Note: the PDK is modified. The flow below ran on IHP SG13G2 with a modified .lib file, in which the cells' delays, pin capacitances and power were randomly rescaled. The results are therefore not those of the original IHP SG13G2. The other PDK files (.lef, .gds, wire RC) are unchanged.

===== src/rtl/yarp_pkg.sv =====
// Shared types for the YARP memory arbiter: core access-size codes,
// arbiter FSM states and requesting-port identifiers.
package yarp_pkg;

  localparam logic [1:0] BYTE = 2'b00;
  localparam logic [1:0] HALF = 2'b01;
  localparam logic [1:0] WORD = 2'b10;

  typedef enum logic [1:0] {
    ARB_IDLE = 2'b00,
    ARB_REQ  = 2'b01,
    ARB_RSP  = 2'b10,
    ARB_DONE = 2'b11
  } arb_state_t;

  typedef enum logic {
    PORT_IF = 1'b0,
    PORT_D  = 1'b1
  } port_id_t;

endpackage


===== src/rtl/yarp_strb_gen.sv =====
// Combinational byte-lane generator: access size + address low bits ->
// bus byte enables, lane-replicated store data and misalignment flag.
module yarp_strb_gen
  import yarp_pkg::*;
(
  input  logic [1:0]  size,
  input  logic [1:0]  addr_lo,
  input  logic [31:0] wdata,
  output logic [3:0]  be,
  output logic [31:0] bus_wdata,
  output logic        misalign
);

  always_comb begin
    be        = 4'b1111;
    bus_wdata = wdata;
    misalign  = 1'b0;
    case (size)
      BYTE: begin
        be        = 4'b0001 << addr_lo;
        bus_wdata = {4{wdata[7:0]}};
      end
      HALF: begin
        be        = 4'b0011 << addr_lo;
        bus_wdata = {2{wdata[15:0]}};
        misalign  = addr_lo[0];
      end
      default: begin
        misalign  = |addr_lo;
      end
    endcase
  end

endmodule


===== src/rtl/yarp_mem_arbiter.sv =====
// Arbitrates the YARP fetch and data ports onto one memory bus, one transaction
// in flight. Define YARP_ARB_RR_EN for round-robin; default is fixed data priority.
module yarp_mem_arbiter
  import yarp_pkg::*;
(
  input  logic        clk,
  input  logic        reset_n,
  input  logic        if_req_i,
  input  logic [31:0] if_addr_i,
  output logic        if_rvalid_o,
  output logic [31:0] if_rdata_o,
  input  logic        d_req_i,
  input  logic [31:0] d_addr_i,
  input  logic        d_wr_i,
  input  logic [1:0]  d_byte_en_i,
  input  logic [31:0] d_wdata_i,
  output logic        d_rvalid_o,
  output logic [31:0] d_rdata_o,
  output logic        d_misalign_o,
  output logic        stall_o,
  output logic        bus_req_o,
  output logic [31:0] bus_addr_o,
  output logic        bus_wr_o,
  output logic [3:0]  bus_be_o,
  output logic [31:0] bus_wdata_o,
  input  logic        bus_gnt_i,
  input  logic        bus_rvalid_i,
  input  logic [31:0] bus_rdata_i
);

  arb_state_t  state_q, state_d;
  logic        any_req, sel_d, sel_wr, req_mis;
  logic [31:0] sel_addr;
  logic [1:0]  sel_size;
  logic [3:0]  sg_be;
  logic [31:0] sg_wdata;
  logic        sg_mis;

  logic [31:0] addr_q, wdata_q, if_rdata_q, d_rdata_q;
  logic [3:0]  be_q;
  logic        wr_q, mis_q;
  port_id_t    port_q;

  assign any_req = if_req_i | d_req_i;

`ifdef YARP_ARB_RR_EN
  port_id_t last_q;

  // On contention the port not served last wins; a lone request always wins.
  assign sel_d = d_req_i & (~if_req_i | (last_q == PORT_IF));

  always_ff @(posedge clk or negedge reset_n) begin
    if (!reset_n) begin
      last_q <= PORT_IF;
    end else if (state_q == ARB_IDLE && any_req) begin
      last_q <= sel_d ? PORT_D : PORT_IF;
    end
  end
`else
  assign sel_d = d_req_i;
`endif

  assign sel_addr = sel_d ? d_addr_i : if_addr_i;
  assign sel_size = sel_d ? d_byte_en_i : WORD;
  assign sel_wr   = sel_d & d_wr_i;
  // Fetches are always full-word reads; only data accesses can be misaligned.
  assign req_mis  = sel_d & sg_mis;

  yarp_strb_gen u_strb_gen (
    .size      (sel_size),
    .addr_lo   (sel_addr[1:0]),
    .wdata     (d_wdata_i),
    .be        (sg_be),
    .bus_wdata (sg_wdata),
    .misalign  (sg_mis)
  );

  always_ff @(posedge clk or negedge reset_n) begin
    if (!reset_n) begin
      state_q <= ARB_IDLE;
    end else begin
      state_q <= state_d;
    end
  end

  always_comb begin
    state_d      = state_q;
    bus_req_o    = 1'b0;
    if_rvalid_o  = 1'b0;
    d_rvalid_o   = 1'b0;
    d_misalign_o = 1'b0;
    case (state_q)
      ARB_IDLE: begin
        if (any_req) state_d = req_mis ? ARB_DONE : ARB_REQ;
      end
      ARB_REQ: begin
        bus_req_o = 1'b1;
        if (bus_gnt_i) state_d = ARB_RSP;
      end
      ARB_RSP: begin
        if (bus_rvalid_i) state_d = ARB_DONE;
      end
      ARB_DONE: begin
        if_rvalid_o  = (port_q == PORT_IF);
        d_rvalid_o   = (port_q == PORT_D);
        d_misalign_o = mis_q;
        state_d      = ARB_IDLE;
      end
      default: state_d = ARB_IDLE;
    endcase
  end

  always_ff @(posedge clk or negedge reset_n) begin
    if (!reset_n) begin
      addr_q     <= '0;
      wdata_q    <= '0;
      be_q       <= '0;
      wr_q       <= 1'b0;
      mis_q      <= 1'b0;
      port_q     <= PORT_IF;
      if_rdata_q <= '0;
      d_rdata_q  <= '0;
    end else begin
      if (state_q == ARB_IDLE && any_req) begin
        addr_q  <= sel_addr;
        wdata_q <= sg_wdata;
        be_q    <= sg_be;
        wr_q    <= sel_wr;
        mis_q   <= req_mis;
        port_q  <= sel_d ? PORT_D : PORT_IF;
        if (req_mis) d_rdata_q <= '0;
      end
      if (state_q == ARB_RSP && bus_rvalid_i) begin
        if (port_q == PORT_IF) begin
          if_rdata_q <= bus_rdata_i;
        end else begin
          d_rdata_q  <= bus_rdata_i >> {addr_q[1:0], 3'b000};
        end
      end
    end
  end

  assign bus_addr_o  = {addr_q[31:2], 2'b00};
  assign bus_wr_o    = wr_q;
  assign bus_be_o    = be_q;
  assign bus_wdata_o = wdata_q;
  assign if_rdata_o  = if_rdata_q;
  assign d_rdata_o   = d_rdata_q;

  assign stall_o = (if_req_i & ~if_rvalid_o) | (d_req_i & ~d_rvalid_o);

endmodule

===== config.mk =====
export PLATFORM = ihp-sg13g2
export DESIGN_NAME = yarp_mem_arbiter
export DESIGN_NICKNAME = d
export VERILOG_FILES = /design/src/rtl/yarp_pkg.sv /design/src/rtl/yarp_strb_gen.sv /design/src/rtl/yarp_mem_arbiter.sv
export SDC_FILE = /design/constraint.sdc
export NUM_CORES = 1
export LEC_CHECK = 0
export BUFFER_PORTS_ARGS = -buffer_cell sg13g2_buf_2
export CORE_ASPECT_RATIO = 1.75
export CORE_MARGIN = 24
export CORE_UTILIZATION = 25
export CTS_BUF_LIST = sg13g2_buf_4
export DETAILED_ROUTE_END_ITERATION = 12
export HOLD_SLACK_MARGIN = 0.12
export LIB_FILES = /design/modified/sg13g2_stdcell_typ_1p20V_25C.lib
export PLACE_DENSITY = 0.57
export SKIP_CTS_REPAIR_TIMING = 1
export SLEW_MARGIN = 20
export SYNTH_ARGS = -nofsm -noshare
export SYNTH_HDL_FRONTEND = slang
export SYNTH_SLANG_ARGS = --single-unit
export TNS_END_PERCENT = 1

===== constraint.sdc =====
create_clock -name clk -period 0.8 [get_ports clk]
set_input_delay 0.08 -clock clk [delete_from_list [all_inputs] [get_ports clk]]
set_output_delay 0.08 -clock clk [all_outputs]
set_load 0.02 [all_outputs]

===== ihp-sg13g2_excerpts/config.mk =====
# Some lines of ihp-sg13g2/config.mk
# A value set with ?= is a default, which the design's own settings replace.
export DONT_USE_CELLS += \
sg13g2_lgcp_1 \
sg13g2_sighold \
sg13g2_slgcp_1 \
sg13g2_dfrbp_2
export IO_PLACER_V ?= Metal2
export IO_PLACER_H ?= Metal3
export CORE_MARGIN ?= 17.5
export PLACE_DENSITY ?= 0.65
export MIN_ROUTING_LAYER    ?= Metal2
export MAX_ROUTING_LAYER    ?= Metal5

===== ihp-sg13g2_excerpts/tech.lef =====
# Some lines of ihp-sg13g2/lef/sg13g2_tech.lef
LAYER Metal2
  TYPE ROUTING ;
  DIRECTION VERTICAL ;
  PITCH 0.48 ;
  WIDTH 0.20 ;
END Metal2
LAYER Metal3
  TYPE ROUTING ;
  DIRECTION HORIZONTAL ;
  PITCH 0.42 ;
  WIDTH 0.20 ;
END Metal3
LAYER Metal4
  TYPE ROUTING ;
  DIRECTION VERTICAL ;
  PITCH 0.48 ;
  WIDTH 0.20 ;
END Metal4
LAYER Metal5
  TYPE ROUTING ;
  DIRECTION HORIZONTAL ;
  PITCH 0.42 ;
  WIDTH 0.20 ;
END Metal5
# Some lines of ihp-sg13g2/lef/sg13g2_stdcell.lef
SITE CoreSite
  CLASS CORE ;
  SIZE 0.48 BY 3.78 ;
END CoreSite

===== ihp-sg13g2_excerpts/setRC.tcl =====
# Some lines of ihp-sg13g2/setRC.tcl
# Resistance in kohm and capacitance in pF, per um of wire. Final timing uses extracted values instead.
set_layer_rc -layer Metal2 -resistance 2.53519E-03 -capacitance 1.69121E-04
set_layer_rc -layer Metal3 -resistance 1.54329E-03 -capacitance 1.82832E-04
set_layer_rc -layer Metal4 -resistance 6.31424E-04 -capacitance 1.66454E-04
set_layer_rc -layer Metal5 -resistance 6.84051E-04 -capacitance 8.57431E-05
set_wire_rc -signal -resistance 2.07259E-03 -capacitance 1.73072E-04
set_wire_rc -clock -resistance 2.48603E-03 -capacitance 1.44812E-04

===== ihp-sg13g2_excerpts/modified/cells.lib =====
/* Modified .lib (not the original IHP SG13G2 values) */
/* Excerpt of the modified library that the flow read. Cells: for some kinds of gate, the type with
   the most total area after synthesis (run 1). Some cells of the worst setup path after layout (run
   1) are included. Some of that path's arcs have their delay table, with only the index points near
   the path's slews and loads. Of an arc's conditions, only those that set its delay on the path are
   kept. The other tables are samples, cut to their first index points. Everything else is left out.
   */
/* /design/modified/sg13g2_stdcell_typ_1p20V_25C.lib (modified) */
library (sg13g2_stdcell_typ_1p20V_25C) {
  delay_model : table_lookup;
  capacitive_load_unit (1,pf);
  leakage_power_unit : "1pW";
  time_unit : "1ns";
  voltage_unit : "1V";
  nom_voltage : 1.2;
  power_lut_template (POWER_7x7ds1) {
    variable_1 : input_transition_time;
    variable_2 : total_output_net_capacitance;
  }
  lu_table_template (TIMING_DELAY_7x7ds1) {
    variable_1 : input_net_transition;
    variable_2 : total_output_net_capacitance;
  }
  power_lut_template (passive_POWER_7x1ds1) {
    variable_1 : input_transition_time;
  }
  cell (sg13g2_a21oi_1) {
    area : 9.072;
    cell_leakage_power : 194.611;
    pin (Y) {
      direction : "output";
      function : "!((A1*A2)+B1)";
      timing () {
        related_pin : "A1";
        timing_sense : negative_unate;
        timing_type : combinational;
        cell_rise (TIMING_DELAY_7x7ds1) {
          index_1 ("0.0186, 0.0966, 0.174");
          index_2 ("0.001, 0.0234, 0.039");
          values ( \
            "0.0300225, 0.11437, 0.171991", \
            "0.0464946, 0.135144, 0.193036", \
            "0.0555114, 0.152609, 0.211238" \
          );
        }
      }
      internal_power () {
        related_pin : "B1";
        rise_power (POWER_7x7ds1) {
          index_1 ("0.0186, 0.0966, 0.174");
          index_2 ("0.001, 0.0234");
          values ( \
            "0.00282212, 0.00338519", \
            "0.00274732, 0.00307201", \
            "0.00294111, 0.00297568" \
          );
        }
      }
    }
    pin (A1) {
      direction : "input";
      capacitance : 0.00259197;
      rise_capacitance : 0.00256789;
      fall_capacitance : 0.00261605;
    }
    pin (A2) {
      direction : "input";
      capacitance : 0.00262256;
      rise_capacitance : 0.00266241;
      fall_capacitance : 0.00258272;
    }
    pin (B1) {
      direction : "input";
      capacitance : 0.00247533;
      rise_capacitance : 0.00253597;
      fall_capacitance : 0.0024147;
    }
  }
  cell (sg13g2_and2_1) {
    area : 9.072;
    cell_leakage_power : 313.751;
    pin (X) {
      direction : "output";
      function : "(A*B)";
    }
    pin (A) {
      direction : "input";
      capacitance : 0.00302565;
      rise_capacitance : 0.0030278;
      fall_capacitance : 0.00302348;
    }
    pin (B) {
      direction : "input";
      capacitance : 0.00301798;
      rise_capacitance : 0.0030815;
      fall_capacitance : 0.00295446;
    }
  }
  cell (sg13g2_and3_2) {
    area : 12.7008;
    pin (X) {
      direction : "output";
      function : "(A*B*C)";
      timing () {
        related_pin : "B";
        timing_sense : positive_unate;
        timing_type : combinational;
        cell_rise (TIMING_DELAY_7x7ds1) {
          index_1 ("0.0186, 0.0966");
          index_2 ("0.001, 0.0468");
          values ( \
            "0.0896096, 0.155433", \
            "0.113652, 0.179769" \
          );
        }
      }
    }
    pin (A) {
      direction : "input";
      capacitance : 0.00303981;
      rise_capacitance : 0.00303537;
      fall_capacitance : 0.00304425;
    }
    pin (B) {
      direction : "input";
      capacitance : 0.00300351;
      rise_capacitance : 0.00305929;
      fall_capacitance : 0.00294774;
    }
    pin (C) {
      direction : "input";
      capacitance : 0.00300813;
      rise_capacitance : 0.00307729;
      fall_capacitance : 0.00293897;
    }
  }
  cell (sg13g2_buf_1) {
    area : 7.2576;
    cell_leakage_power : 287.927;
    pin (X) {
      direction : "output";
      function : "A";
    }
    pin (A) {
      direction : "input";
      capacitance : 0.00192388;
      rise_capacitance : 0.00194882;
      fall_capacitance : 0.00189894;
    }
  }
  cell (sg13g2_buf_4) {
    area : 14.5152;
    pin (X) {
      direction : "output";
      function : "A";
      timing () {
        related_pin : "A";
        timing_sense : positive_unate;
        timing_type : combinational;
        cell_fall (TIMING_DELAY_7x7ds1) {
          index_1 ("0.0186, 0.0966");
          index_2 ("0.001, 0.0936");
          values ( \
            "0.0493312, 0.10005", \
            "0.0788776, 0.130393" \
          );
        }
      }
    }
    pin (A) {
      direction : "input";
      capacitance : 0.00314683;
      rise_capacitance : 0.00328032;
      fall_capacitance : 0.00301334;
    }
  }
  cell (sg13g2_dfrbpq_1) {
    area : 48.9888;
    cell_leakage_power : 1266.08;
    pin (Q) {
      direction : "output";
      function : "IQ";
      timing () {
        related_pin : "CLK";
        timing_sense : non_unate;
        timing_type : rising_edge;
        cell_rise (TIMING_DELAY_7x7ds1) {
          index_1 ("0.0186, 0.0966");
          index_2 ("0.001, 0.0234, 0.039");
          values ( \
            "0.176633, 0.250358, 0.299305", \
            "0.219088, 0.293463, 0.342541" \
          );
        }
      }
    }
    pin (CLK) {
      direction : "input";
      capacitance : 0.00304665;
      rise_capacitance : 0.00326629;
      fall_capacitance : 0.0027904;
      internal_power () {
        rise_power (passive_POWER_7x1ds1) {
          index_1 ("0.0186, 0.0966");
          values ( \
            "0.0171225, 0.0165238" \
          );
        }
      }
    }
    pin (D) {
      direction : "input";
      capacitance : 0.00156158;
      rise_capacitance : 0.00155048;
      fall_capacitance : 0.00157269;
    }
    pin (RESET_B) {
      direction : "input";
      capacitance : 0.00559533;
      rise_capacitance : 0.00560625;
      fall_capacitance : 0.00558622;
    }
    ff (IQ,IQN) {
      clear : "RESET_B'";
      clocked_on : "CLK";
      next_state : "D";
    }
  }
  cell (sg13g2_inv_1) {
    area : 5.4432;
    cell_leakage_power : 82.5342;
    pin (Y) {
      direction : "output";
      function : "!(A)";
      timing () {
        related_pin : "A";
        timing_sense : negative_unate;
        timing_type : combinational;
        cell_rise (TIMING_DELAY_7x7ds1) {
          index_1 ("0.0186, 0.0966");
          index_2 ("0.001, 0.0234");
          values ( \
            "0.0148066, 0.0611258", \
            "0.02868, 0.0917129" \
          );
        }
      }
    }
    pin (A) {
      direction : "input";
      capacitance : 0.0026954;
      rise_capacitance : 0.00274405;
      fall_capacitance : 0.00264677;
    }
  }
  cell (sg13g2_mux2_1) {
    area : 18.144;
    cell_leakage_power : 490.215;
    pin (X) {
      direction : "output";
      function : "(!S*A0)+(S*A1)";
      timing () {
        related_pin : "A0";
        timing_sense : positive_unate;
        timing_type : combinational;
        cell_rise (TIMING_DELAY_7x7ds1) {
          index_1 ("0.0186, 0.0966");
          index_2 ("0.001, 0.0234");
          values ( \
            "0.0738744, 0.139909", \
            "0.107082, 0.173428" \
          );
        }
      }
      internal_power () {
        related_pin : "S";
        rise_power (POWER_7x7ds1) {
          index_1 ("0.0186, 0.0966");
          index_2 ("0.001, 0.0234");
          values ( \
            "0.0172459, 0.017969", \
            "0.0170723, 0.0177588" \
          );
        }
      }
    }
    pin (A0) {
      direction : "input";
      capacitance : 0.00236347;
      rise_capacitance : 0.00239956;
      fall_capacitance : 0.00232737;
    }
    pin (A1) {
      direction : "input";
      capacitance : 0.00245192;
      rise_capacitance : 0.00248787;
      fall_capacitance : 0.00241597;
    }
    pin (S) {
      direction : "input";
      capacitance : 0.00429276;
      rise_capacitance : 0.0043321;
      fall_capacitance : 0.00425343;
    }
  }
  cell (sg13g2_nand2_1) {
    area : 7.2576;
    cell_leakage_power : 112.119;
    pin (Y) {
      direction : "output";
      function : "!(A*B)";
    }
    pin (A) {
      direction : "input";
      capacitance : 0.00259734;
      rise_capacitance : 0.00263488;
      fall_capacitance : 0.0025598;
    }
    pin (B) {
      direction : "input";
      capacitance : 0.00268031;
      rise_capacitance : 0.00278643;
      fall_capacitance : 0.00257418;
    }
  }
  cell (sg13g2_nand2_2) {
    area : 10.8864;
    pin (Y) {
      direction : "output";
      function : "!(A*B)";
      timing () {
        related_pin : "B";
        timing_sense : negative_unate;
        timing_type : combinational;
        cell_rise (TIMING_DELAY_7x7ds1) {
          index_1 ("0.0186, 0.0966");
          index_2 ("0.001, 0.0468");
          values ( \
            "0.019444, 0.0713565", \
            "0.0385304, 0.105468" \
          );
        }
      }
    }
    pin (A) {
      direction : "input";
      capacitance : 0.00503246;
      rise_capacitance : 0.0051158;
      fall_capacitance : 0.00494913;
    }
    pin (B) {
      direction : "input";
      capacitance : 0.00514182;
      rise_capacitance : 0.00535708;
      fall_capacitance : 0.00492655;
    }
  }
  cell (sg13g2_nor2b_1) {
    area : 9.072;
    cell_leakage_power : 201.9;
    pin (Y) {
      direction : "output";
      function : "!(A+!B_N)";
      timing () {
        related_pin : "A";
        timing_sense : negative_unate;
        timing_type : combinational;
        cell_rise (TIMING_DELAY_7x7ds1) {
          index_1 ("0.0186, 0.0966, 0.174");
          index_2 ("0.001, 0.0234, 0.039");
          values ( \
            "0.0310834, 0.147917, 0.227265", \
            "0.0512636, 0.178957, 0.258406", \
            "0.0621423, 0.208386, 0.289088" \
          );
        }
      }
    }
    pin (A) {
      direction : "input";
      capacitance : 0.00266037;
      rise_capacitance : 0.00272762;
      fall_capacitance : 0.00259312;
    }
    pin (B_N) {
      direction : "input";
      capacitance : 0.002062;
      rise_capacitance : 0.00208948;
      fall_capacitance : 0.00203452;
    }
  }
  cell (sg13g2_o21ai_1) {
    area : 9.072;
    cell_leakage_power : 226.686;
    pin (Y) {
      direction : "output";
      function : "!((A1+A2)*B1)";
      timing () {
        related_pin : "B1";
        timing_sense : negative_unate;
        timing_type : combinational;
        when : "(!A1 * A2)";
        cell_fall (TIMING_DELAY_7x7ds1) {
          index_1 ("0.0186, 0.0966");
          index_2 ("0.001, 0.0234");
          values ( \
            "0.0265633, 0.109116", \
            "0.0446473, 0.143467" \
          );
        }
      }
    }
    pin (A1) {
      direction : "input";
      capacitance : 0.00377614;
      rise_capacitance : 0.00387988;
      fall_capacitance : 0.00367239;
    }
    pin (A2) {
      direction : "input";
      capacitance : 0.00374147;
      rise_capacitance : 0.00395084;
      fall_capacitance : 0.0035321;
    }
    pin (B1) {
      direction : "input";
      capacitance : 0.00359479;
      rise_capacitance : 0.00369557;
      fall_capacitance : 0.003494;
    }
  }
  cell (sg13g2_or2_1) {
    area : 9.072;
    cell_leakage_power : 282.642;
    pin (X) {
      direction : "output";
      function : "(A+B)";
      timing () {
        related_pin : "A";
        timing_sense : positive_unate;
        timing_type : combinational;
        cell_rise (TIMING_DELAY_7x7ds1) {
          index_1 ("0.0186, 0.0966");
          index_2 ("0.001, 0.0234, 0.039");
          values ( \
            "0.0552394, 0.119894, 0.162459", \
            "0.0916598, 0.156827, 0.199444" \
          );
        }
      }
    }
    pin (A) {
      direction : "input";
      capacitance : 0.00241938;
      rise_capacitance : 0.00241011;
      fall_capacitance : 0.00242863;
    }
    pin (B) {
      direction : "input";
      capacitance : 0.00225118;
      rise_capacitance : 0.00230198;
      fall_capacitance : 0.00220036;
    }
  }
  cell (sg13g2_tielo) {
    area : 7.2576;
    cell_leakage_power : 83.8796;
    pin (L_LO) {
      direction : "output";
      function : "0";
    }
  }
}

The following results are with the modified .lib, not the original.
Word level (Yosys, flattened, before mapping)
Cells that the tools add are included.
{ "word_totals": {"reg_bits": 137, "latchBits": 0, "mem_bits_rw": 0, "romBits": 0, "output_inout_bits": 138, "n_memories": 0} }
{ "op_classes": {"add_sub_neg": 0, "n_mul": 0, "n_div": 0, "order_cmp": 0, "n_eq_ne": 7, "shifts": 3, "muxes": 19, "n_bitwise": 9, "n_reduce_logical": 7} }
{ "op_table": {"columns": ["op", "n"], "rows": [
  ["2-to-1 mux 32 bit", 5],
  ["one-hot mux 32 bit (2 select lines)", 1],
  ["right shift 32 x 5 -> 32 bit", 1],
  ["2-to-1 mux 2 bit", 5],
  ["one-hot mux 2 bit (4 select lines)", 1],
  ["one-hot mux 4 bit (2 select lines)", 1],
  ["!= test 2 bit (second input constant)", 3],
  ["2-to-1 mux 1 bit", 5],
  ["bitwise AND 1 bit", 4],
  ["== test 2 x 1 -> 1 bit (second input constant)", 2],
  ["== test 2 bit (second input constant)", 2],
  ["zero test 2 bit", 2],
  ["<< shifter 1 x 2 -> 4 bit (first input constant)", 1],
  ["<< shifter 2 x 2 -> 4 bit (first input constant)", 1],
  ["NOT 1 bit", 3],
  ["AND reduction 3 bit", 1],
  ["logical AND 1 bit", 2],
  ["bitwise OR 1 bit", 2],
  ["one-hot mux 1 bit (2 select lines)", 1],
  ["AND reduction 2 bit", 1],
  ["OR reduction 2 bit", 1]
]} }

Depth between registers and ports, before layout
Gate-level depths: netlist (run 1).
{ "depth": {"ltp_word": 8, "ltp_mapped": 8, "ltp_nobuf": 4} }

Hierarchy
Synthesis (run 1) repeated with hierarchy kept, for this count alone.
{ "hier_totals": {"hier_cells": 602, "area_unflattened_um2": 12349.3} }
{ "by_module_without_submodules": {"columns": ["mod", "n_inst", "cells_per_inst", "area_each_um2", "seq_area_each_um2"], "rows": [
  ["yarp_mem_arbiter", 1, 546, 11534.6, 6711.5],
  ["yarp_strb_gen", 1, 56, 814.7, 0.0]
]} }

Least setup slack after synthesis (run 1)
OpenSTA, ideal clock, no wires.
{ "synth_path": {"path_type": "register to register", "startpoint": "register state_q[1]", "endpoint": "register wdata_q[25], in the netlist bus_wdata_o[25]", "setup_time_ps": 138, "t_arrival_ps": 735, "required_time_ps": 662, "path_slack_ps": -72, "path_stages_with_launch": 7, "n_path_buf": 3, "path_cell_list": "dfrbpq_1 buf_4 nor2_2 nor2b_1 buf_2 buf_8 mux2_1"} }
{ "synth_via": {"elab_chain_cells": 2} }
{ "synth_rtl": {"columns": ["item", "line", "rtl"], "rows": [
  ["start: declaration", "yarp_mem_arbiter.sv:31", "arb_state_t state_q, state_d;"],
  ["start signal: assignment", "yarp_mem_arbiter.sv:82", "state_q <= state_d;"],
  ["zero test 2 bit", "yarp_mem_arbiter.sv:124", "if (state_q == ARB_IDLE && any_req) begin"],
  ["logical AND 1 bit", "yarp_mem_arbiter.sv:124", null],
  ["end signal: assignment", "yarp_mem_arbiter.sv:126", "wdata_q <= sg_wdata;"],
  ["end: declaration", "yarp_mem_arbiter.sv:39", "logic [31:0] addr_q, wdata_q, if_rdata_q, d_rdata_q;"]
]} }
No other way between the ends.
A chain may end at the register's enable or synchronous reset.

Worst setup path after layout (run 1)
{ "layout_path": {"startpoint": "register state_q[1]", "endpoint": "output port stall_o"} }
{ "layout_via": {"elab_chain_cells": 5} }
{ "layout_rtl": {"columns": ["item", "line", "rtl"], "rows": [
  ["== test 2 bit (*)", "yarp_mem_arbiter.sv:92", "case (state_q)"],
  ["2-to-1 mux 1 bit", "yarp_mem_arbiter.sv:92", null],
  ["NOT 1 bit", "yarp_mem_arbiter.sv:150", "assign stall_o = (if_req_i & ~if_rvalid_o) | (d_req_i & ~d_rvalid_o);"],
  ["bitwise AND 1 bit", "yarp_mem_arbiter.sv:150", null],
  ["bitwise OR 1 bit (*)", "yarp_mem_arbiter.sv:150", null],
  ["end: declaration", "yarp_mem_arbiter.sv:20", "output logic stall_o,"]
]} }
Every way passes the cells marked *; elsewhere a longest branch is shown, timed or not.

Use of the excerpt's cells after synthesis (run 1)
{ "synth_cells_by_type": {"columns": ["lib_cell", "n", "area_um2"], "rows": [
  ["dfrbpq_1", 137, 6711.5],
  ["mux2_1", 92, 1669.2],
  ["a21oi_1", 57, 517.1],
  ["o21ai_1", 46, 417.3],
  ["nor2b_1", 45, 408.2],
  ["buf_1", 52, 377.4],
  ["nand2_1", 51, 370.1],
  ["and2_1", 17, 154.2],
  ["or2_1", 10, 90.7],
  ["buf_4", 6, 87.1],
  ["inv_1", 6, 32.7],
  ["and3_2", 2, 25.4],
  ["tielo", 1, 7.3],
  ["types not in the excerpt (14)", 124, 1351.3],
  ["all cells", 646, 12219.6]
]} }

Cell delays on the worst setup path of the routed design (run 1)
With extracted wires. A load is pins plus wire; the timer also models wire resistance, so a delay can differ from the table's value at that load.
{ "layout_launch": {"path_type": "register to output", "launch_clk_at_ns": 0.2964} }
{ "layout_arcs": {"columns": ["lib_cell", "pins", "edges", "input_wire_delay_ns", "in_slew_ns", "fanout", "load_cap_pF", "cell_delay_ns"], "rows": [
  ["dfrbpq_1", "CLK -> Q", "rise -> rise", 0.0000, 0.0284, 3, 0.0097, 0.2106],
  ["buf_2", "A -> X", "rise -> rise", 0.0001, 0.0553, 2, 0.0147, 0.0748],
  ["buf_8", "A -> X", "rise -> rise", 0.0001, 0.0327, 3, 0.0131, 0.0532],
  ["and3_2", "B -> X", "rise -> rise", 0.0001, 0.0163, 2, 0.0152, 0.1093],
  ["nand2_2", "A -> Y", "rise -> fall", 0.0003, 0.0409, 1, 0.0072, 0.0381],
  ["nand2_2", "B -> Y", "fall -> rise", 0.0001, 0.0290, 1, 0.0046, 0.0263],
  ["o21ai_1", "B1 -> Y", "rise -> fall", 0.0000, 0.0246, 1, 0.0040, 0.0394],
  ["buf_4", "A -> X", "fall -> fall", 0.0000, 0.0389, 1, 0.0366, 0.0758]
]} }
{ "layout_capture": {"t_arrival_ns": 0.9264, "required_time_ns": 0.7200, "path_slack_ns": -0.2064} }

The following results are with the modified .lib, not the original.
==> impl_metrics.ini, run 1 <==
[outcome]
status = finished, violations left
violations = fanout limit, setup timing

[critical_path]
crit_end = stall_o
crit_chain = buf_2 > buf_8 > and3_2 > nand2_2 > nand2_2 > o21ai_1 > buf_4
crit_top_cell = nand2_2
crit_path_end_kind = output port
critical_path_arrival_ns = 0.93
ff2ff_path_depth = 9
slowest_stage = dfrbpq_1
timing.rr.start = state_q[0]$_DFFE_PN0P_
r2r_end = d_rdata_o[25]$_DFF_PN0_
path_class = register to output port
required_ns = 0.72
timing.critical_path.from = state_q[1]$_DFFE_PN0P_
slowest_delay_ns = 0.21
r2r_slack_ns = -0.15
start_kind = register
crit_fanout = 3

[synthesis]
ys_types = 27
synth-seq-cells = 137
ys_warn_count = 1
synth_common_cells = dfrbpq_1, mux2_1, a21oi_1, buf_1, nand2_1
syn_inst = 646
synth.cell_area_um2 = 12200
synth_most_common_cell = dfrbpq_1
syn_area_per_cell_um2 = 18.9
ys_dominant_reg_cell = dfrbpq_1
yosysSeqAreaShare_pct = 54.9
synth_largest_area_cell = dfrbpq_1
synth_top_area_share_pct = 54.9
synthTopCellsByArea = dfrbpq_1, mux2_1, a21oi_1, o21ai_1, nor2b_1

[floorplan]
start_util_pct = 25.5
io_pins = 275
core_area_um2 = 48000
die_w_um = 215
fp.dieArea_um2 = 73200
dieHeight_um = 340
tapCellCount = 0
rows = 76

[detailed_routing]
top_layer = Metal4
vias_per_cell = 5.31
drt_iter0_drc = 286
vias = 6231
wl_per_cell_um = 31.7
first_pass_iters = 4
metal3_length_mm = 16.1
ant_nets = 0
drt-metal2-wl_mm = 20.3
postRouteWirelength_mm = 37.2
drc = 0
route.metal4.wl_um = 762

[timing]
relSlewSlack_pct = 93.5
max_freq_mhz = 994
tightest_slew_ns = 0.164
finalHoldViolCount = 0
final.setup.tns_ns = -10.66
fanout_violations = 1
fin_crit_ns = 1.01
finalClockSkew_ns = 0.00952
report.final.slew_viol_count = 0
fin_crit_sh_pct = 126
rsz0062_at_grt = true
setup_ws_ns = -0.206
final-setup-viol-count = 136

[clock_network]
cts_buffers = 49
clk_path_buf_depth = 3
clock_sinks = 137
cts_tree = built
clk_pin_slew_ns = 0.03
cts-root-buf = buf_4
htreeDepth = 5
insertion_delay_ns = 0.31

[hold_path]
hp-class = primary input to register

[layout]
nNetsFinal = 1304
area_delta_synth_final_pct = 50.9
drive_gt1_share_pct = 35.7
n_antenna_cell = 0
fill_cells = 2966
fin_cells = 1174

[place]
routabilityCongestion = 0.565
hpwl_mm = 29.6
dpl.cell_count = 982
port_buffers = 272

[power]
powerDensity_nw_per_um2 = 2260
power.total_mw = 41.7
p_leak_nw = 3170
ir_drop_mv = 28.9

[global_route]
grt_remaining_overflow = 0
grt_pass1_wl_mm = 49.9
grt_start_max_net_pins = 17
antenna_found_initial = 0
grt_pass1_vias = 6226
grt_usage_pct = 6.42

[run]
maxCapViolations = 0
==> worst min path at each step <==
stage                       from                      to  slack (ns)  cells after the start
floorplan                 d_wr_i    bus_wr_o$_DFFE_PN0P_        0.17                      2
global placement          d_wr_i    bus_wr_o$_DFFE_PN0P_        0.23                      3
detailed placement        d_wr_i    bus_wr_o$_DFFE_PN0P_        0.23                      3
CTS                       d_wr_i    bus_wr_o$_DFFE_PN0P_        -0.1                      3
global route        bus_rvalid_i  state_q[0]$_DFFE_PN0P_        0.09                      5
finish              bus_rvalid_i  state_q[0]$_DFFE_PN0P_        0.10                      5
==> per-stage QoR <==
stage	utilization, %	setup WS [ns]	area (um^2)	hold WS (ns)
2_1_floorplan	-	-0.0610	12200	0.174
3_3_place_gp	31.4	-0.183	15000	0.227
3_5_place_dp	31.4	-0.192	15000	0.233
4_1_cts	33.1	-0.281	15900	-0.0953
5_1_grt	38.4	-0.300	18400	0.0900
6_report	38.4	-0.206	18400	0.101
==> flip-flops by register name (all words and copies together), names as in the netlist, 2 cells and up <==
signal and count:
addr_q 32, bus_wdata_o 32, d_rdata_o 32, if_rdata_o 32, bus_be_o 4, state_q 2
==> worst max-delay path, delay by kind of cell, from the launching register on <==
family	cells	cell delay (ns)
flops	1	0.21
compound gates	1	0.04
simple gates	3	0.18
buf+inv	3	0.20
==> cell type report <==
type	instances	area [um^2]	area share, %
Inverter	6	32.7	0.177
Clock buffer	58	842	4.57
Timing Repair Buffer	549	6100	33.1
Multi-Input combinational cell	422	4730	25.7
Tie cell	2	14.5	0.0787
Sequential cell	137	6720	36.4
==> kinds of logic after synthesis <==
kind of cell | Yosys count | synth area share, %
flops | 137 | 54.9
mux | 92 | 13.7
compound gates | 142 | 11.5
other cells | 1 | 0.0594
buf+inv | 86 | 6.65
simple gates | 188 | 13.2
==> layer usage <==
metal / vias up / track usage (%)
Metal4: 0 / 0.0830
Metal1: 3343 / -
Metal2: 2799 / 15.8
Metal5: - / 0
Metal3: 89 / 10.3
==> where the power goes <==
part           internal, mW  total, mW  switching, mW
Sequential             21.0       22.0          0.958
Clock                  4.04       5.90           1.86
Combinational          8.53       13.8           5.31
Total                  33.6       41.7           8.13
==> placed cells by master, fill, tap and decap left out, types with 2 or more instances in the layout <==
cell type / count
or2_1: 10
nor2_1: 22
nand2b_1: 9
nand2_1: 49
nand2_2: 2
buf_4: 70
buf_2: 309
a21o_1: 27
buf_8: 17
nor2b_1: 43
and2_1: 17
o21ai_1: 46
a21oi_1: 56
tielo: 2
dfrbpq_1: 133
dfrbpq_2: 4
nor2b_2: 2
a22oi_1: 11
nor2_2: 8
and3_2: 4
nand3_1: 17
inv_1: 6
dlygate4sd3_1: 131
mux2_1: 92
buf_1: 80
Power figures use the tool's default switching activity.
==> run 2: changes to the inputs <==
--- a/config.mk
+++ b/config.mk
@@ -18,5 +18,6 @@
 export SLEW_MARGIN = 20
 export SYNTH_ARGS = -nofsm -noshare
 export SYNTH_HDL_FRONTEND = slang
+export SYNTH_HIERARCHICAL = 1
 export SYNTH_SLANG_ARGS = --single-unit
 export TNS_END_PERCENT = 1
The following results are with the modified .lib, not the original.
==> impl_metrics.ini, run 2 <==
[outcome]
status = finished, violations left
violations = fanout limit, setup timing

[clock_network]
clk_path_buf_depth = 3
clock_sinks = 137
cts_tree = built
cts-root-buf = buf_4
cts_buffers = 49
htreeDepth = 5
clk_pin_slew_ns = 0.03
insertion_delay_ns = 0.31

[global_route]
antenna_found_initial = 0
use_metal4_pct = 0.0533
grt_pass1_vias = 5934
gr-usage-metal2_pct = 14.6
grt_pass1_wl_mm = 47.7
grt_remaining_overflow = 0
grt_usage_pct = 6.00
grt_start_max_net_pins = 17
metal3_usage_pct = 9.83
grt_busiest_layer = Metal2

[timing]
hold_ws_ns = 0.164
fanout_violations = 1
tightest_slew_ns = 0.192
max_freq_mhz = 952
rsz0062_at_grt = true
report.final.slew_viol_count = 0
fin_crit_sh_pct = 131
finalClockSkew_ns = 0.0112
setup_ws_ns = -0.250
fin_crit_ns = 1.05
relSlewSlack_pct = 92.4
finalHoldViolCount = 0
final.setup.tns_ns = -9.74
final-setup-viol-count = 123

[synthesis]
yosysSeqAreaShare_pct = 54.3
ys_dominant_reg_cell = dfrbpq_1
synth_largest_area_cell = dfrbpq_1
synth-seq-cells = 137
synthTopCellsByArea = dfrbpq_1, mux2_1, a21oi_1, a22oi_1, buf_1
ys_types = 29
ys_warn_count = 4
synth.cell_area_um2 = 12400
syn_area_per_cell_um2 = 20.5
syn_inst = 602
synth_top_area_share_pct = 54.3
synth_most_common_cell = dfrbpq_1
synth_common_cells = dfrbpq_1, mux2_1, a21oi_1, buf_1, a22oi_1

[detailed_routing]
drc = 0
ant_nets = 0
first_pass_iters = 4
vias = 6148
vias_per_cell = 5.47
postRouteWirelength_mm = 35.6
wl_per_cell_um = 31.6
drt_iter0_drc = 294

[critical_path]
crit_fanout = 3
path_class = register to output port
timing.critical_path.from = port_q$_DFFE_PN0P_
required_ns = 0.72
timing.rr.start = state_q[1]$_DFFE_PN0P_
crit_path_end_kind = output port
critical_path_arrival_ns = 0.97
start_kind = register

[layout]
nNetsFinal = 1254
fin_cells = 1124
drive_gt1_share_pct = 37.7
n_antenna_cell = 0
area_delta_synth_final_pct = 47.9
fin_util_pct = 37.4
final_cell_mix = buf_2, mux2_1, dfrbpq_1, dlygate4sd3_1
final_common_cell = buf_2

[floorplan]
rows = 77
dieHeight_um = 342
tapCellCount = 0
core_area_um2 = 48900
fp.dieArea_um2 = 73900
start_util_pct = 25.3
io_pins = 275
die_w_um = 216

[place]
hpwl_mm = 27.7
dpl.cell_count = 931
port_buffers = 272
routabilityCongestion = 0.547
place_ws_ns = -0.222

[hold_path]
holdCritStartpoint = if_addr_i[0]
hp-class = primary input to register

[run]
maxCapViolations = 0

[power]
p_leak_nw = 3270
ir_drop_mv = 25.9
powerDensity_nw_per_um2 = 2360
## run 2: power breakdown
part           switching, mW  internal (mW)
combinational           5.40           9.38
sequential             0.994           21.3
clock                   1.92           4.04
total                   8.32           34.7
## run 2: final timing paths
path	end	slack (ns)	depth (start not counted)
setup / recovery	stall_o	-0.25	7
hold / removal	addr_q[0]$_DFFE_PN0P_	0.16	5
setup reg to reg	bus_wdata_o[1]$_DFFE_PN0P_	-0.17	5
hold reg to reg	d_rdata_o[13]$_DFF_PN0_	0.30	2
max in group asynchronous	d_rdata_o[27]$_DFF_PN0_	0.08	4
min in group asynchronous	bus_wdata_o[25]$_DFFE_PN0P_	0.39	2
## run 2: layout make-up
class	count	area, um^2
Fill cell	3038	30600
Clock buffer	58	842
Sequential cell	137	6720
Tie cell	2	14.5
Inverter	33	181
Timing Repair Buffer	541	6020
Multi-Input combinational cell	353	4490
## run 2: per-layer routing
metal | vias to the layer above | wire length, um
Metal5 | - | 0
Metal3 | 124 | 15800
Metal4 | 0 | 887
Metal2 | 2838 | 18900
Metal1 | 3186 | -
## run 2: kinds of logic after synthesis
group	Yosys count	share of synthesized area, %
and+or+nand+nor	103	7.27
AOI/OAI and AO/OA	115	9.01
other	1	0.0588
muxes	135	19.8
buffers and inverters	111	9.48
DFF	137	54.3
## run 2: critical path, cell delays in order, from the launching register on
cell	delay, ns
dfrbpq_1	0.21
buf_2	0.07
buf_8	0.05
and3_1	0.10
nand2_2	0.04
nand2_2	0.03
o21ai_1	0.07
buf_2	0.10
## run 2: metrics by stage
stage	cell area (um^2)	power, mW
after global routing	18300	44.7
after global placement	14900	35.7
final	18300	43.0
after CTS	15800	41.7
after detailed placement	14900	35.7
after floorplan	12500	31.5
==> run 3: changes to the inputs <==
--- a/config.mk
+++ b/config.mk
@@ -13,7 +13,6 @@
 export DETAILED_ROUTE_END_ITERATION = 12
 export HOLD_SLACK_MARGIN = 0.12
 export LIB_FILES = /design/modified/sg13g2_stdcell_typ_1p20V_25C.lib
-export PLACE_DENSITY = 0.57
 export SKIP_CTS_REPAIR_TIMING = 1
 export SLEW_MARGIN = 20
 export SYNTH_ARGS = -nofsm -noshare
The following results are with the modified .lib, not the original.
==> impl_metrics.ini, run 3 (synthesis gave the netlist of run 2 again) <==
[outcome]
status = finished, violations left
violations = fanout limit, setup timing

[power]
switching_power_mw = 8.34
pwr-share-seq_pct = 52.1
power.total_mw = 42.9
powerDensity_nw_per_um2 = 2350
clkPwrFrac_pct = 13.8
intPower_mw = 34.5
p_leak_nw = 3270
combPwrFrac_pct = 34.1
swShare_pct = 19.5
ir_drop_mv = 17.6

[place]
routabilityCongestion = 0.557
hpwl_mm = 27.5
dpl.cell_count = 940
port_buffers = 272

[run]
maxCapViolations = 0

[floorplan]
rows = 77
dieHeight_um = 342
core_area_um2 = 48900
die_w_um = 216
io_pins = 275
start_util_pct = 25.3
tapCellCount = 0
fp.dieArea_um2 = 73900

[detailed_routing]
first_pass_iters = 4
drc = 0
postRouteWirelength_mm = 35.9
drt_iter0_drc = 306
wl_per_cell_um = 31.7
vias = 6283
vias_per_cell = 5.55
ant_nets = 0

[layout]
final_cell_mix = buf_2, mux2_1, dfrbpq_1
final_common_cell = buf_2
area_delta_synth_final_pct = 47.6
multiInputGateArea_um2 = 4480
fill_cells = 3004
n_antenna_cell = 0
nNetsFinal = 1263
drive_gt1_share_pct = 37.0
fin_util_pct = 37.3
seq_area_um2 = 6720
fin_cells = 1133

[critical_path]
required_ns = 0.72
path_class = register to output port
crit_path_end_kind = output port
crit_fanout = 5
critical_path_arrival_ns = 0.94
start_kind = register

[global_route]
gr-usage-metal2_pct = 14.6
use_metal4_pct = 0
grt_usage_pct = 5.88
grt_pass1_wl_mm = 46.8
grt_busiest_layer = Metal2
grt_remaining_overflow = 0
metal3_usage_pct = 9.44
grt_pass1_vias = 5923
grt_start_max_net_pins = 17
antenna_found_initial = 0

[clock_network]
cts_buffers = 49
insertion_delay_ns = 0.30
cts_tree = built
htreeDepth = 5
cts-root-buf = buf_4
clock_sinks = 137
clk_pin_slew_ns = 0.03
clk_path_buf_depth = 3

[timing]
finalClockSkew_ns = 0.00485
fin_crit_ns = 1.02
tightest_slew_ns = 0.182
finalHoldViolCount = 0
fanout_violations = 1
relSlewSlack_pct = 92.8
setup_ws_ns = -0.215
report.final.slew_viol_count = 0
max_freq_mhz = 985
final-setup-viol-count = 129
fin_crit_sh_pct = 127
rsz0062_at_grt = true

[hold_path]
hp-class = primary input to register
==> run 3: changes by cell type in the layout (fill, tap and decap cells not counted), sizes merged <==
cell	delta
buf	+11
dlygate4sd3	-2
==> run 3: worst paths after layout <==
path | end | slack (ns) | cells past startpoint | startpoint
max reg2reg | addr_q[31]$_DFFE_PN0P_ | -0.17 | 8 | state_q[1]$_DFFE_PN0P_
min in group asynchronous | bus_wdata_o[14]$_DFFE_PN0P_ | 0.32 | 2 | reset_n
max | stall_o | -0.22 | 7 | state_q[1]$_DFFE_PN0P_
max in group asynchronous | if_rdata_o[18]$_DFFE_PN0P_ | 0.12 | 4 | reset_n
min reg2reg | d_rdata_o[9]$_DFF_PN0_ | 0.30 | 2 | d_rdata_o[9]$_DFF_PN0_
min | mis_q$_DFFE_PN0P_ | 0.14 | 7 | d_byte_en_i[0]
==> run 3: power groups by stage <==
| stage | Combinational, mW | Sequential, mW | Clock, mW |
|---|---|---|---|
| finish | 14.6 | 22.4 | 5.90 |
| global route | 15.5 | 22.7 | 6.31 |
| CTS | 13.4 | 22.4 | 5.98 |
| detailed placement | 13.4 | 22.5 | 0 |
| global placement | 13.2 | 22.5 | 0 |
| floorplan | 8.00 | 23.5 | 0 |
==> run 3: layer usage <==
| layer | routed length (um) | vias to the layer above |
|---|---|---|
| Metal4 | 1390 | 0 |
| Metal5 | 0 | - |
| Metal2 | 19000 | 2882 |
| Metal3 | 15500 | 199 |
| Metal1 | - | 3202 |
==> run 3: cell type report <==
cell class / count / share of cell area, %
flip-flops and latches: 137 / 36.8
repair buffers: 550 / 32.9
clock buffers: 58 / 4.62
multi-input cells: 353 / 24.6
inverters: 33 / 0.995
tie cells: 2 / 0.0796
==> run 3: per-stage QoR <==
step	instance area, um^2	hold WS [ns]	TNS [ns]	setup slack, ns
2_1_floorplan	12500	0.165	-5.97	-0.115
3_3_place_gp	15000	0.221	-12.66	-0.127
3_5_place_dp	15000	0.222	-14.85	-0.149
4_1_cts	15800	-0.119	-14.41	-0.403
5_1_grt	18200	0.117	-19.79	-0.311
6_report	18200	0.144	-10.68	-0.215
==> run 3: worst max-delay path, cell delays in order (launching register included) <==
cell      delay (ns)
dfrbpq_2        0.22
buf_8           0.06
buf_16          0.05
and3_1          0.08
nand2_1         0.04
nand2_1         0.03
o21ai_1         0.07
buf_2           0.09
